===== src/rtl/ws2812_pkg.sv =====
// ---------------------------------------------------------------------------
// ws2812_pkg
// Shared definitions for the WS2812B strip driver blocks: the frame
// sequencer state encoding, the pixel word width, the system clock rate
// and the default latch (strip reset) period derived from it.
// ---------------------------------------------------------------------------
package ws2812_pkg;

   typedef enum logic [2:0] {
      IDLE,
      FETCH,
      SEND,
      WAIT_TX,
      LATCH
   } state_t;

   localparam int PIXEL_W = 24;
   localparam int CLK_HZ  = 100_000_000;

   // 60 us of idle line, comfortably above the 50 us WS2812B reset time
   localparam int DEFAULT_LATCH_CYCLES = (CLK_HZ / 1_000_000) * 60;

endpackage


===== src/rtl/ws2812_frame_sequencer_cycle_timer.sv =====
// ---------------------------------------------------------------------------
// cycle_timer
// Load/count/expire down-counter. A load pulse arms the timer; expire is
// high for exactly one cycle, COUNT cycles after the load edge. Shared
// between the frame latch wait and the bit serializer.
//
// Ports:
//   clk     in   system clock
//   reset   in   synchronous, active-low reset
//   load    in   arm the timer (restarts it if already running)
//   expire  out  one-cycle pulse on the final counted cycle
// ---------------------------------------------------------------------------
module cycle_timer #(
   parameter int COUNT = 6000
) (
   input  logic clk,
   input  logic reset,
   input  logic load,
   output logic expire
);

   localparam int CNT_W = $clog2(COUNT + 1);

   logic [CNT_W-1:0] count;
   logic             running;

   // Loading COUNT-1 makes the zero-count cycle the COUNT-th cycle after
   // the load edge, so the owner acts on expire at exactly load + COUNT.
   always_ff @(posedge clk) begin
      if (!reset) begin
         count   <= '0;
         running <= 1'b0;
      end else if (load) begin
         count   <= CNT_W'(COUNT - 1);
         running <= 1'b1;
      end else if (running) begin
         if (count == '0)
            running <= 1'b0;
         else
            count <= count - CNT_W'(1);
      end
   end

   assign expire = running && (count == '0);

endmodule


===== src/rtl/ws2812_frame_sequencer.sv =====
// ---------------------------------------------------------------------------
// ws2812_frame_sequencer
// Frame-level controller for a WS2812B strip. Each accepted frame tick
// fetches NUM_LEDS pixels from the pixel source, hands each GRB word to
// the bit serializer, then holds the line idle for LATCH_CYCLES clocks.
// Counts completed frames and flags ticks that arrive mid-frame.
//
// Ports:
//   clk         in   system clock (100 MHz)
//   reset       in   synchronous, active-low reset
//   enable      in   permits new frames to start
//   tick        in   one-cycle frame-start strobe
//   pix_req     out  pixel request, held until pix_valid
//   pix_idx     out  index of the requested pixel
//   pix_valid   in   pix_data is valid for pix_idx
//   pix_data    in   24-bit GRB pixel word
//   tx_start    out  one-cycle start pulse to the serializer
//   tx_data     out  registered pixel word for the serializer
//   tx_busy     in   serializer busy (rises the cycle after tx_start)
//   busy        out  sequencer is inside a frame
//   frame_done  out  one-cycle pulse at the end of the latch period
//   overrun     out  sticky, a tick was lost mid-frame
//   frame_cnt   out  completed frame count (wraps)
// ---------------------------------------------------------------------------
module ws2812_frame_sequencer
   import ws2812_pkg::*;
#(
   parameter int NUM_LEDS     = 8,
   parameter int IDX_W        = 8,
   parameter int LATCH_CYCLES = DEFAULT_LATCH_CYCLES
) (
   input  logic               clk,
   input  logic               reset,
   input  logic               enable,
   input  logic               tick,
   output logic               pix_req,
   output logic [IDX_W-1:0]   pix_idx,
   input  logic               pix_valid,
   input  logic [PIXEL_W-1:0] pix_data,
   output logic               tx_start,
   output logic [PIXEL_W-1:0] tx_data,
   input  logic               tx_busy,
   output logic               busy,
   output logic               frame_done,
   output logic               overrun,
   output logic [15:0]        frame_cnt
);

   localparam logic [IDX_W-1:0] LAST_IDX = IDX_W'(NUM_LEDS - 1);

   state_t state;
   logic   wait_first;
   logic   latch_load;
   logic   latch_expire;

   // The latch timer is armed on the same edge that moves WAIT_TX into
   // LATCH, so its expire lands on the last LATCH cycle.
   assign latch_load = (state == WAIT_TX) && !wait_first && !tx_busy &&
                       (pix_idx == LAST_IDX);

   cycle_timer #(
      .COUNT (LATCH_CYCLES)
   ) u_latch_timer (
      .clk    (clk),
      .reset  (reset),
      .load   (latch_load),
      .expire (latch_expire)
   );

   // Frame sequencer. pix_idx doubles as the pixel counter. wait_first
   // marks the first WAIT_TX cycle, where tx_busy has not risen yet.
   always_ff @(posedge clk) begin
      if (!reset) begin
         state      <= IDLE;
         wait_first <= 1'b0;
         pix_req    <= 1'b0;
         pix_idx    <= '0;
         tx_start   <= 1'b0;
         tx_data    <= '0;
         busy       <= 1'b0;
         frame_done <= 1'b0;
         overrun    <= 1'b0;
         frame_cnt  <= '0;
      end else begin
         tx_start   <= 1'b0;
         frame_done <= 1'b0;

         // Any tick outside IDLE is dropped, including the final LATCH cycle
         if (tick && (state != IDLE))
            overrun <= 1'b1;

         case (state)
            IDLE: begin
               if (tick && enable) begin
                  state   <= FETCH;
                  pix_idx <= '0;
                  pix_req <= 1'b1;
                  busy    <= 1'b1;
               end
            end

            FETCH: begin
               if (pix_valid) begin
                  tx_data <= pix_data;
                  pix_req <= 1'b0;
                  state   <= SEND;
               end
            end

            SEND: begin
               if (!tx_busy) begin
                  tx_start   <= 1'b1;
                  wait_first <= 1'b1;
                  state      <= WAIT_TX;
               end
            end

            WAIT_TX: begin
               if (wait_first) begin
                  wait_first <= 1'b0;
               end else if (!tx_busy) begin
                  if (pix_idx == LAST_IDX) begin
                     state <= LATCH;
                  end else begin
                     pix_idx <= pix_idx + IDX_W'(1);
                     pix_req <= 1'b1;
                     state   <= FETCH;
                  end
               end
            end

            LATCH: begin
               if (latch_expire) begin
                  frame_done <= 1'b1;
                  frame_cnt  <= frame_cnt + 16'd1;
                  busy       <= 1'b0;
                  state      <= IDLE;
               end
            end

            default: begin
               state <= IDLE;
            end
         endcase
      end
   end

endmodule


===== config.mk =====
export PLATFORM = asap7
export DESIGN_NAME = ws2812_frame_sequencer
export DESIGN_NICKNAME = d
export VERILOG_FILES = /design/src/rtl/ws2812_pkg.sv /design/src/rtl/ws2812_frame_sequencer_cycle_timer.sv /design/src/rtl/ws2812_frame_sequencer.sv
export SDC_FILE = /design/constraint.sdc
export NUM_CORES = 1
export LEC_CHECK = 0
export ABC_AREA = 1
export BUFFER_PORTS_ARGS = -buffer_cell BUFx2_ASAP7_75t_R
export CORE_MARGIN = 1
export CORE_UTILIZATION = 35
export CORNER = BC
export CTS_BUF_LIST = BUFx16f_ASAP7_75t_R
export DETAILED_ROUTE_END_ITERATION = 10
export PLACE_DENSITY_LB_ADDON = 0.25
export SETUP_SLACK_MARGIN = 10.0
export SYNTH_ARGS = -nofsm -noshare
export SYNTH_HDL_FRONTEND = slang
export SYNTH_SLANG_ARGS = --single-unit

===== constraint.sdc =====
# times in ps, capacitances in fF
create_clock -name clk -period 180 [get_ports clk]
set_clock_uncertainty 5 [all_clocks]
set_input_delay 18 -clock clk [delete_from_list [all_inputs] [get_ports clk]]
set_output_delay 18 -clock clk [all_outputs]
set_load 5 [all_outputs]

==> run metrics, run 1 <==
Detail Placement HPWL=878 um; area leader, netlist=DFFHQNx1; Leakage=0.0596 uW; slew margin rel.=0.748; worst setup margin=-8.21 ps; critical path startpoint category=register; Slowest cell on crit path=DFFHQNx2; Yosys cell types=30; Largest stage delay, worst path=50 ps; most frequent cell after synthesis=NAND2x1; P_sw=776 uW; crit path max fanout=5; syn_nets=499; Synth Register Bits=71; synthesized netlist cell count=469; sequential share of power=0.321; smallest hold slack=2.79 ps; total CTS buffers=9; Max Fclk=5310 MHz; leading cell types by total area after synthesis=DFFHQNx1 (35%), NAND2x1 (12%), AOI21x1 (10%); Final Setup Violations=62; clock transition at the registers of the reported paths=9 ps; critical path, cell by cell=BUFx3 > NAND2x1 > NOR2x1 > NAND2x1 > NAND3x1 > NOR2x1 > INVx2 > OAI21x1 > AOI21x1; Total Nets Final=684; top cells by count, synth=NAND2x1 (80), INVx1 (74), DFFHQNx1 (71); final hold violations=0; clock latency on the worst-skew pair=38 ps; switching power share of the total=0.324; Top-Level Pins=83; final worst path period need=188 ps; routed vias/inst=5.83; H-tree depth=3; pwr dens=29600 nW/um2; Post-Syn Area=58.6 um2; clock buffer depth=2; Post-Syn Area per Cell=0.125 um2; Die Ht=14.9 um; Buffers on Ports=82; vias in the first global route=4433; clock share of power=0.361; Worst R2R Path Depth=9; total wire length=1200 um; crit path capture type=register; die width=14.9 um; Total GRT Usage=0.0676; Int Pwr=1620 uW; synth warn=1; Pre-antenna DRT Iters=3; TritonCTS clock tree=done; # DRC=0; Core Region=164 um2; Layout area overhead=38.4%; Die Area=223 um2; Row Count=47; Post-Route Setup TNS=-313 ps; Crit Path Class=reg2reg; Final Util=0.495; Hold Crit Class=in2reg; first-pass GRT wire length=2000 um; slew of the pin with the lowest slew margin=80.6 ps; fraction of registers with async set/reset=0; status=complete, but fails checks; failing checks=setup timing; initial core utilization=0.358; Max Cap Violations=0; ant diodes=0; Worst Path Required=199 ps; share of the synthesized area in the top cell type=0.353; hold path cells=3; Final Cycle Share=1.05; CTS sink cnt=71; GRT Residual Overflow=0; largest net degree at the start of global routing=34; WL/cell=1.59 um; RSZ-0062 raised after global routing=true; via count=4389; ys flop type=DFFHQNx1; Root Buffer=BUFx16f; peak supply drop=7.18 mV; routability cong.=0.542; CP Data Arrival Time=207 ps; Tot Pwr=2390 uW; Iteration-0 DRC Markers=53; max-slew violations=0; DRT antenna net count=0; Seq/Total Area, Yosys=0.353; share of cells above drive strength 1=0.457; Combinational Power Share=0.317
-- power groups by stage --
stage	sequential, uW	combinational [uW]	clock (uW)
finish	769	760	866
global route	772	795	895
CTS	769	765	875
detailed placement	784	701	0
global placement	783	697	0
floorplan	773	547	0
-- cell type report --
class	count	area (um2)
Fill cell	852	82.7
Multi-Input combinational cell	301	33.7
Sequential cell	71	20.7
Timing Repair Buffer	191	16.1
Inverter	79	3.72
Clock buffer	11	3.53
Tap cell	94	2.74
Clock inverter	5	0.408
Timing Repair inverter	1	0.0875
-- cell families (layout without fill, tap and decap cells) --
group,Yosys count,in the layout,synth area share
simple gates,175,175,0.302
compound gates,111,111,0.214
buf+inv,97,287,0.0891
flops,71,71,0.353
xor+xnor,15,15,0.0411
-- through the flow --
stage / cell area, um2 / cells / setup slack [ps]
floorplan: 59.3 / 469 / -27.9
global placement: 72.6 / 697 / -13.3
detailed placement: 72.6 / 697 / -12.4
CTS: 80.5 / 749 / -9.16
global route: 81.0 / 753 / -18.6
finish: 81.0 / 753 / -8.21
-- registers in the layout, indices dropped and copies added (netlist names) --
signal,count
frame_cnt,16
u_latch_timer.running,1
tx_data,24
tx_start,1
frame_done,1
busy,1
state,3
u_latch_timer.count,13
pix_req,1
pix_idx,8
overrun,1
wait_first,1
-- worst paths after layout --
kind                            startpoint  slack (ps)       end
worst min-delay path                  tick           3   overrun
worst min register to register     pix_req          31   pix_req
worst max register to register    state[1]          -8  state[0]
worst max-delay path              state[1]          -8  state[0]
-- metal layers --
layer / routed length [um] / GRT usage / share of wire
M7: 0 / 0 / 0
M6: 0 / 0 / 0
M5: 43 / 0.0252 / 0.036
M4: 77 / 0.0191 / 0.064
M3: 578 / 0.134 / 0.48
M2: 497 / 0.150 / 0.42
-- cell usage in the layout, fill, tap and decap left out, types with 3 or more instances in the layout --
master / netlist / layout
AND2x2: 7 / 5
NAND2x1: 80 / 74
BUFx2: 14 / 107
INVx3: 1 / 4
BUFx6f: 0 / 16
DFFHQNx1: 71 / 68
INVx1: 74 / 69
NOR2x1: 33 / 30
OA211x2: 25 / 25
NAND2x2: 7 / 13
BUFx3: 1 / 66
BUFx16f: 0 / 11
NOR3x1: 5 / 4
NOR2x2: 5 / 8
OR2x2: 3 / 3
NAND3x1: 17 / 16
XOR2x2: 14 / 14
AOI21x1: 51 / 51
AND4x1: 4 / 4
AND3x1: 12 / 11
OA21x2: 6 / 6
OAI21x1: 16 / 16
INVx2: 2 / 7
AO21x1: 12 / 12
DFFHQNx2: 0 / 3
-- critical path, delay by kind of cell (launching register included) --
| family | cells | cell delay, ps |
|---|---|---|
| and+or+nand+nor | 5 | 70 |
| DFF | 1 | 50 |
| buffers and inverters | 2 | 31 |
| AOI/OAI and AO/OA | 2 | 18 |
-- repair_timing --
action,4_1_cts,5_1_grt
cloned,5,2
endpoints found under the setup margin,68,68
pin swaps,24,28
setup buffers,6,3
hold buffers,25,0
resized for setup,28,8
hold endpoints to repair,25,0
No activity file was read; power rests on OpenSTA's default activity.
==> run 2: changes to the inputs <==
--- a/config.mk
+++ b/config.mk
@@ -12,8 +12,12 @@
 export CORNER = BC
 export CTS_BUF_LIST = BUFx16f_ASAP7_75t_R
 export DETAILED_ROUTE_END_ITERATION = 10
+export GPL_ROUTABILITY_DRIVEN = 0
 export PLACE_DENSITY_LB_ADDON = 0.25
 export SETUP_SLACK_MARGIN = 10.0
 export SYNTH_ARGS = -nofsm -noshare
 export SYNTH_HDL_FRONTEND = slang
+export SYNTH_HIERARCHICAL = 1
+export SYNTH_MINIMUM_KEEP_SIZE = 0
 export SYNTH_SLANG_ARGS = --single-unit
+export TNS_END_PERCENT = 1
==> run 2 against run 1 <==
Compared with the run above:
- the flow still finishes with violations (setup timing)
- utilization decreased by 1.1 points
- routed wire length decreased by 5.3%
- sequential cell count unchanged
- synthesized cell count decreased by 1.9%
- sequential power decreased by 0.5%
- highest routed layer unchanged
==> run metrics, run 2 <==
area leader, netlist=DFFHQNx1; first-pass GRT wire length=1860 um; top cells by count, synth=INVx1 (74), DFFHQNx1 (71), OA21x2 (58); via count=4270; RSZ-0062 raised after global routing=true; Post-Syn Area per Cell=0.124 um2; share of the synthesized area in the top cell type=0.364; total CTS buffers=9; pwr dens=31300 nW/um2; die width=14.8 um; Final Util=0.484; # DRC=0; Die Ht=14.8 um; failing checks=setup timing; Detail Placement HPWL=872 um; hold path cells=3; Tot Pwr=2390 uW; routed vias/inst=5.86; worst setup margin=-48.7 ps; hold wc startpoint=pix_data[20]; Row Count=46; fraction of registers with async set/reset=0; TritonCTS clock tree=done; final worst path period need=229 ps; Largest register FFs=24; Slowest cell on crit path=DFFHQNx1; ys flop type=DFFHQNx1; smallest hold slack=3.74 ps; slew margin rel.=0.723; clock latency on the worst-skew pair=38 ps; Worst R2R Path Depth=13; crit path capture type=register; GRT Residual Overflow=0; Post-Syn Area=56.9 um2; biggest registers after layout=tx_data (24), frame_cnt (16), u_latch_timer/count (13); WL/cell=1.55 um; Die Area=218 um2; critical path startpoint category=register; Biggest register=tx_data; Root Buffer=BUFx16f; synth warn=33; ant diodes=0; Layout area overhead=34.0%; Final Cycle Share=1.27; Leakage=0.0556 uW; synthesized netlist cell count=460; Pre-antenna DRT Iters=3; Non-Filler Instances=729; H-tree depth=3; RR Startpoint=u_latch_timer/count[1]; syn_nets=490; Max Fclk=4370 MHz; Seq/Total Area, Yosys=0.364; Synth Register Bits=71; final hold violations=0; clock buffer depth=2; Placed Instances=683; Final Setup Violations=61; initial core utilization=0.361; DRT antenna net count=0; Worst Path Required=202 ps; FF-to-FF End=frame_cnt[3]; leading cell types by total area after synthesis=DFFHQNx1 (36%), OA21x2 (10%), AOI21x1 (7.0%); Reg2Reg Setup Slack=-49 ps; most frequent cell after synthesis=INVx1; slew of the pin with the lowest slew margin=88.7 ps; commonest non-fill, non-tap cell in the layout=BUFx2; Hold EP=tx_data[20]; Post-Route Setup TNS=-1004 ps; CP Data Arrival Time=250 ps; vias in the first global route=4248; critical path, cell by cell=NAND2x2 > NOR2x2 > NAND2x2 > INVx2 > AND3x1 > AND2x2 > INVx3 > NOR3x2 > BUFx6f > NAND2x1 > OR2x2 > NAND2x1 > AND3x1; peak supply drop=9.20 mV; Total Nets Final=662; Core Region=158 um2; Hold Crit Class=in2reg; Max Cap Violations=0; Top-Level Pins=83; status=complete, but fails checks; Yosys cell types=32; Total GRT Usage=0.0666; total wire length=1130 um; Fill cells=840; CTS sink cnt=71; largest net degree at the start of global routing=41; Crit Path Class=reg2reg; share of cells above drive strength 1=0.480; commonest non-fill, non-tap cells in the layout=BUFx2 (109), INVx1 (75), DFFHQNx1 (70); crit path max fanout=4; Buffers on Ports=82; Largest stage delay, worst path=45 ps; max-slew violations=0; Iteration-0 DRC Markers=54; clock transition at the registers of the reported paths=8 ps
## run 2: cell count changes in the layout (fill, tap and decap cells not counted), sizes merged, moves of 3 or more
cell   change
BUF       -15
AND2      +10
OA211     -24
OA21      +52
XOR2      -11
AO21       +4
AND3       +8
NOR2      +12
INV        +5
NAND2     -38
AOI21     -17
AND4       -3
NAND3      -7
## run 2: layout make-up
| type | count | area (um2) | share of cell area |
|---|---|---|---|
| Clock buffer | 9 | 2.89 | 0.0378 |
| Clock inverter | 7 | 0.394 | 0.00516 |
| Inverter | 83 | 3.92 | 0.0514 |
| Multi-Input combinational cell | 289 | 31.0 | 0.406 |
| Sequential cell | 71 | 20.7 | 0.272 |
| Tap cell | 92 | 2.68 | 0.0352 |
| Timing Repair Buffer | 178 | 14.7 | 0.192 |
## run 2: layer usage
layer  up-vias  routed length, um  track usage
M2        2262                457        0.140
M1        1795                  -            -
M6           0                  0            0
M7           -                  0            0
M5           0                 60       0.0313
M3         146                544        0.132
M4          67                 69       0.0215
## run 2: where the power goes
| group | total (uW) | internal (uW) | switching [uW] |
|---|---|---|---|
| combinational | 892 | 391 | 502 |
| sequential | 765 | 734 | 31.3 |
| clock | 731 | 465 | 266 |
| total | 2390 | 1590 | 799 |
## run 2: worst max path at each step
stage                      startpoint            end  slack [ps]  depth (start not counted)
2_1_floorplan  u_latch_timer/count[0]  frame_cnt[12]         -76                         12
3_3_place_gp   u_latch_timer/count[5]  frame_cnt[12]         -53                         12
3_5_place_dp   u_latch_timer/count[5]  frame_cnt[12]         -56                         12
4_1_cts        u_latch_timer/count[0]   frame_cnt[9]         -48                         13
5_1_grt        u_latch_timer/count[7]   frame_cnt[9]         -59                         13
6_report       u_latch_timer/count[1]   frame_cnt[3]         -49                         13
## run 2: through the flow
step	instance area (um2)	setup slack (ps)
after floorplan	57.0	-75.6
after global placement	70.3	-53.3
after detailed placement	70.3	-55.6
after CTS	76.2	-47.8
after global routing	76.3	-58.7
final	76.3	-48.7
## run 2: critical path, delay by kind of cell, from the launching register on
family        cells  cell delay [ps]
buf+inv           3               30
flops             1               45
simple gates     10              136
## run 2: cell families after synthesis
logic type | after synthesis | share of synthesized area
xor gates and xnor gates | 4 | 0.0113
buffers and inverters | 100 | 0.0981
and+or+nand+nor | 159 | 0.291
DFF | 71 | 0.364
AOI/OAI and AO/OA | 126 | 0.236
## run 2: repair_timing
action / 4_1_cts / 5_1_grt
setup buffers: 3 / 0
setup endpoints to repair: 68 / 68
hold endpoints to repair: 28 / 0
gates resized for setup: 4 / 3
hold buffers: 27 / 0
pin swaps: 35 / 7
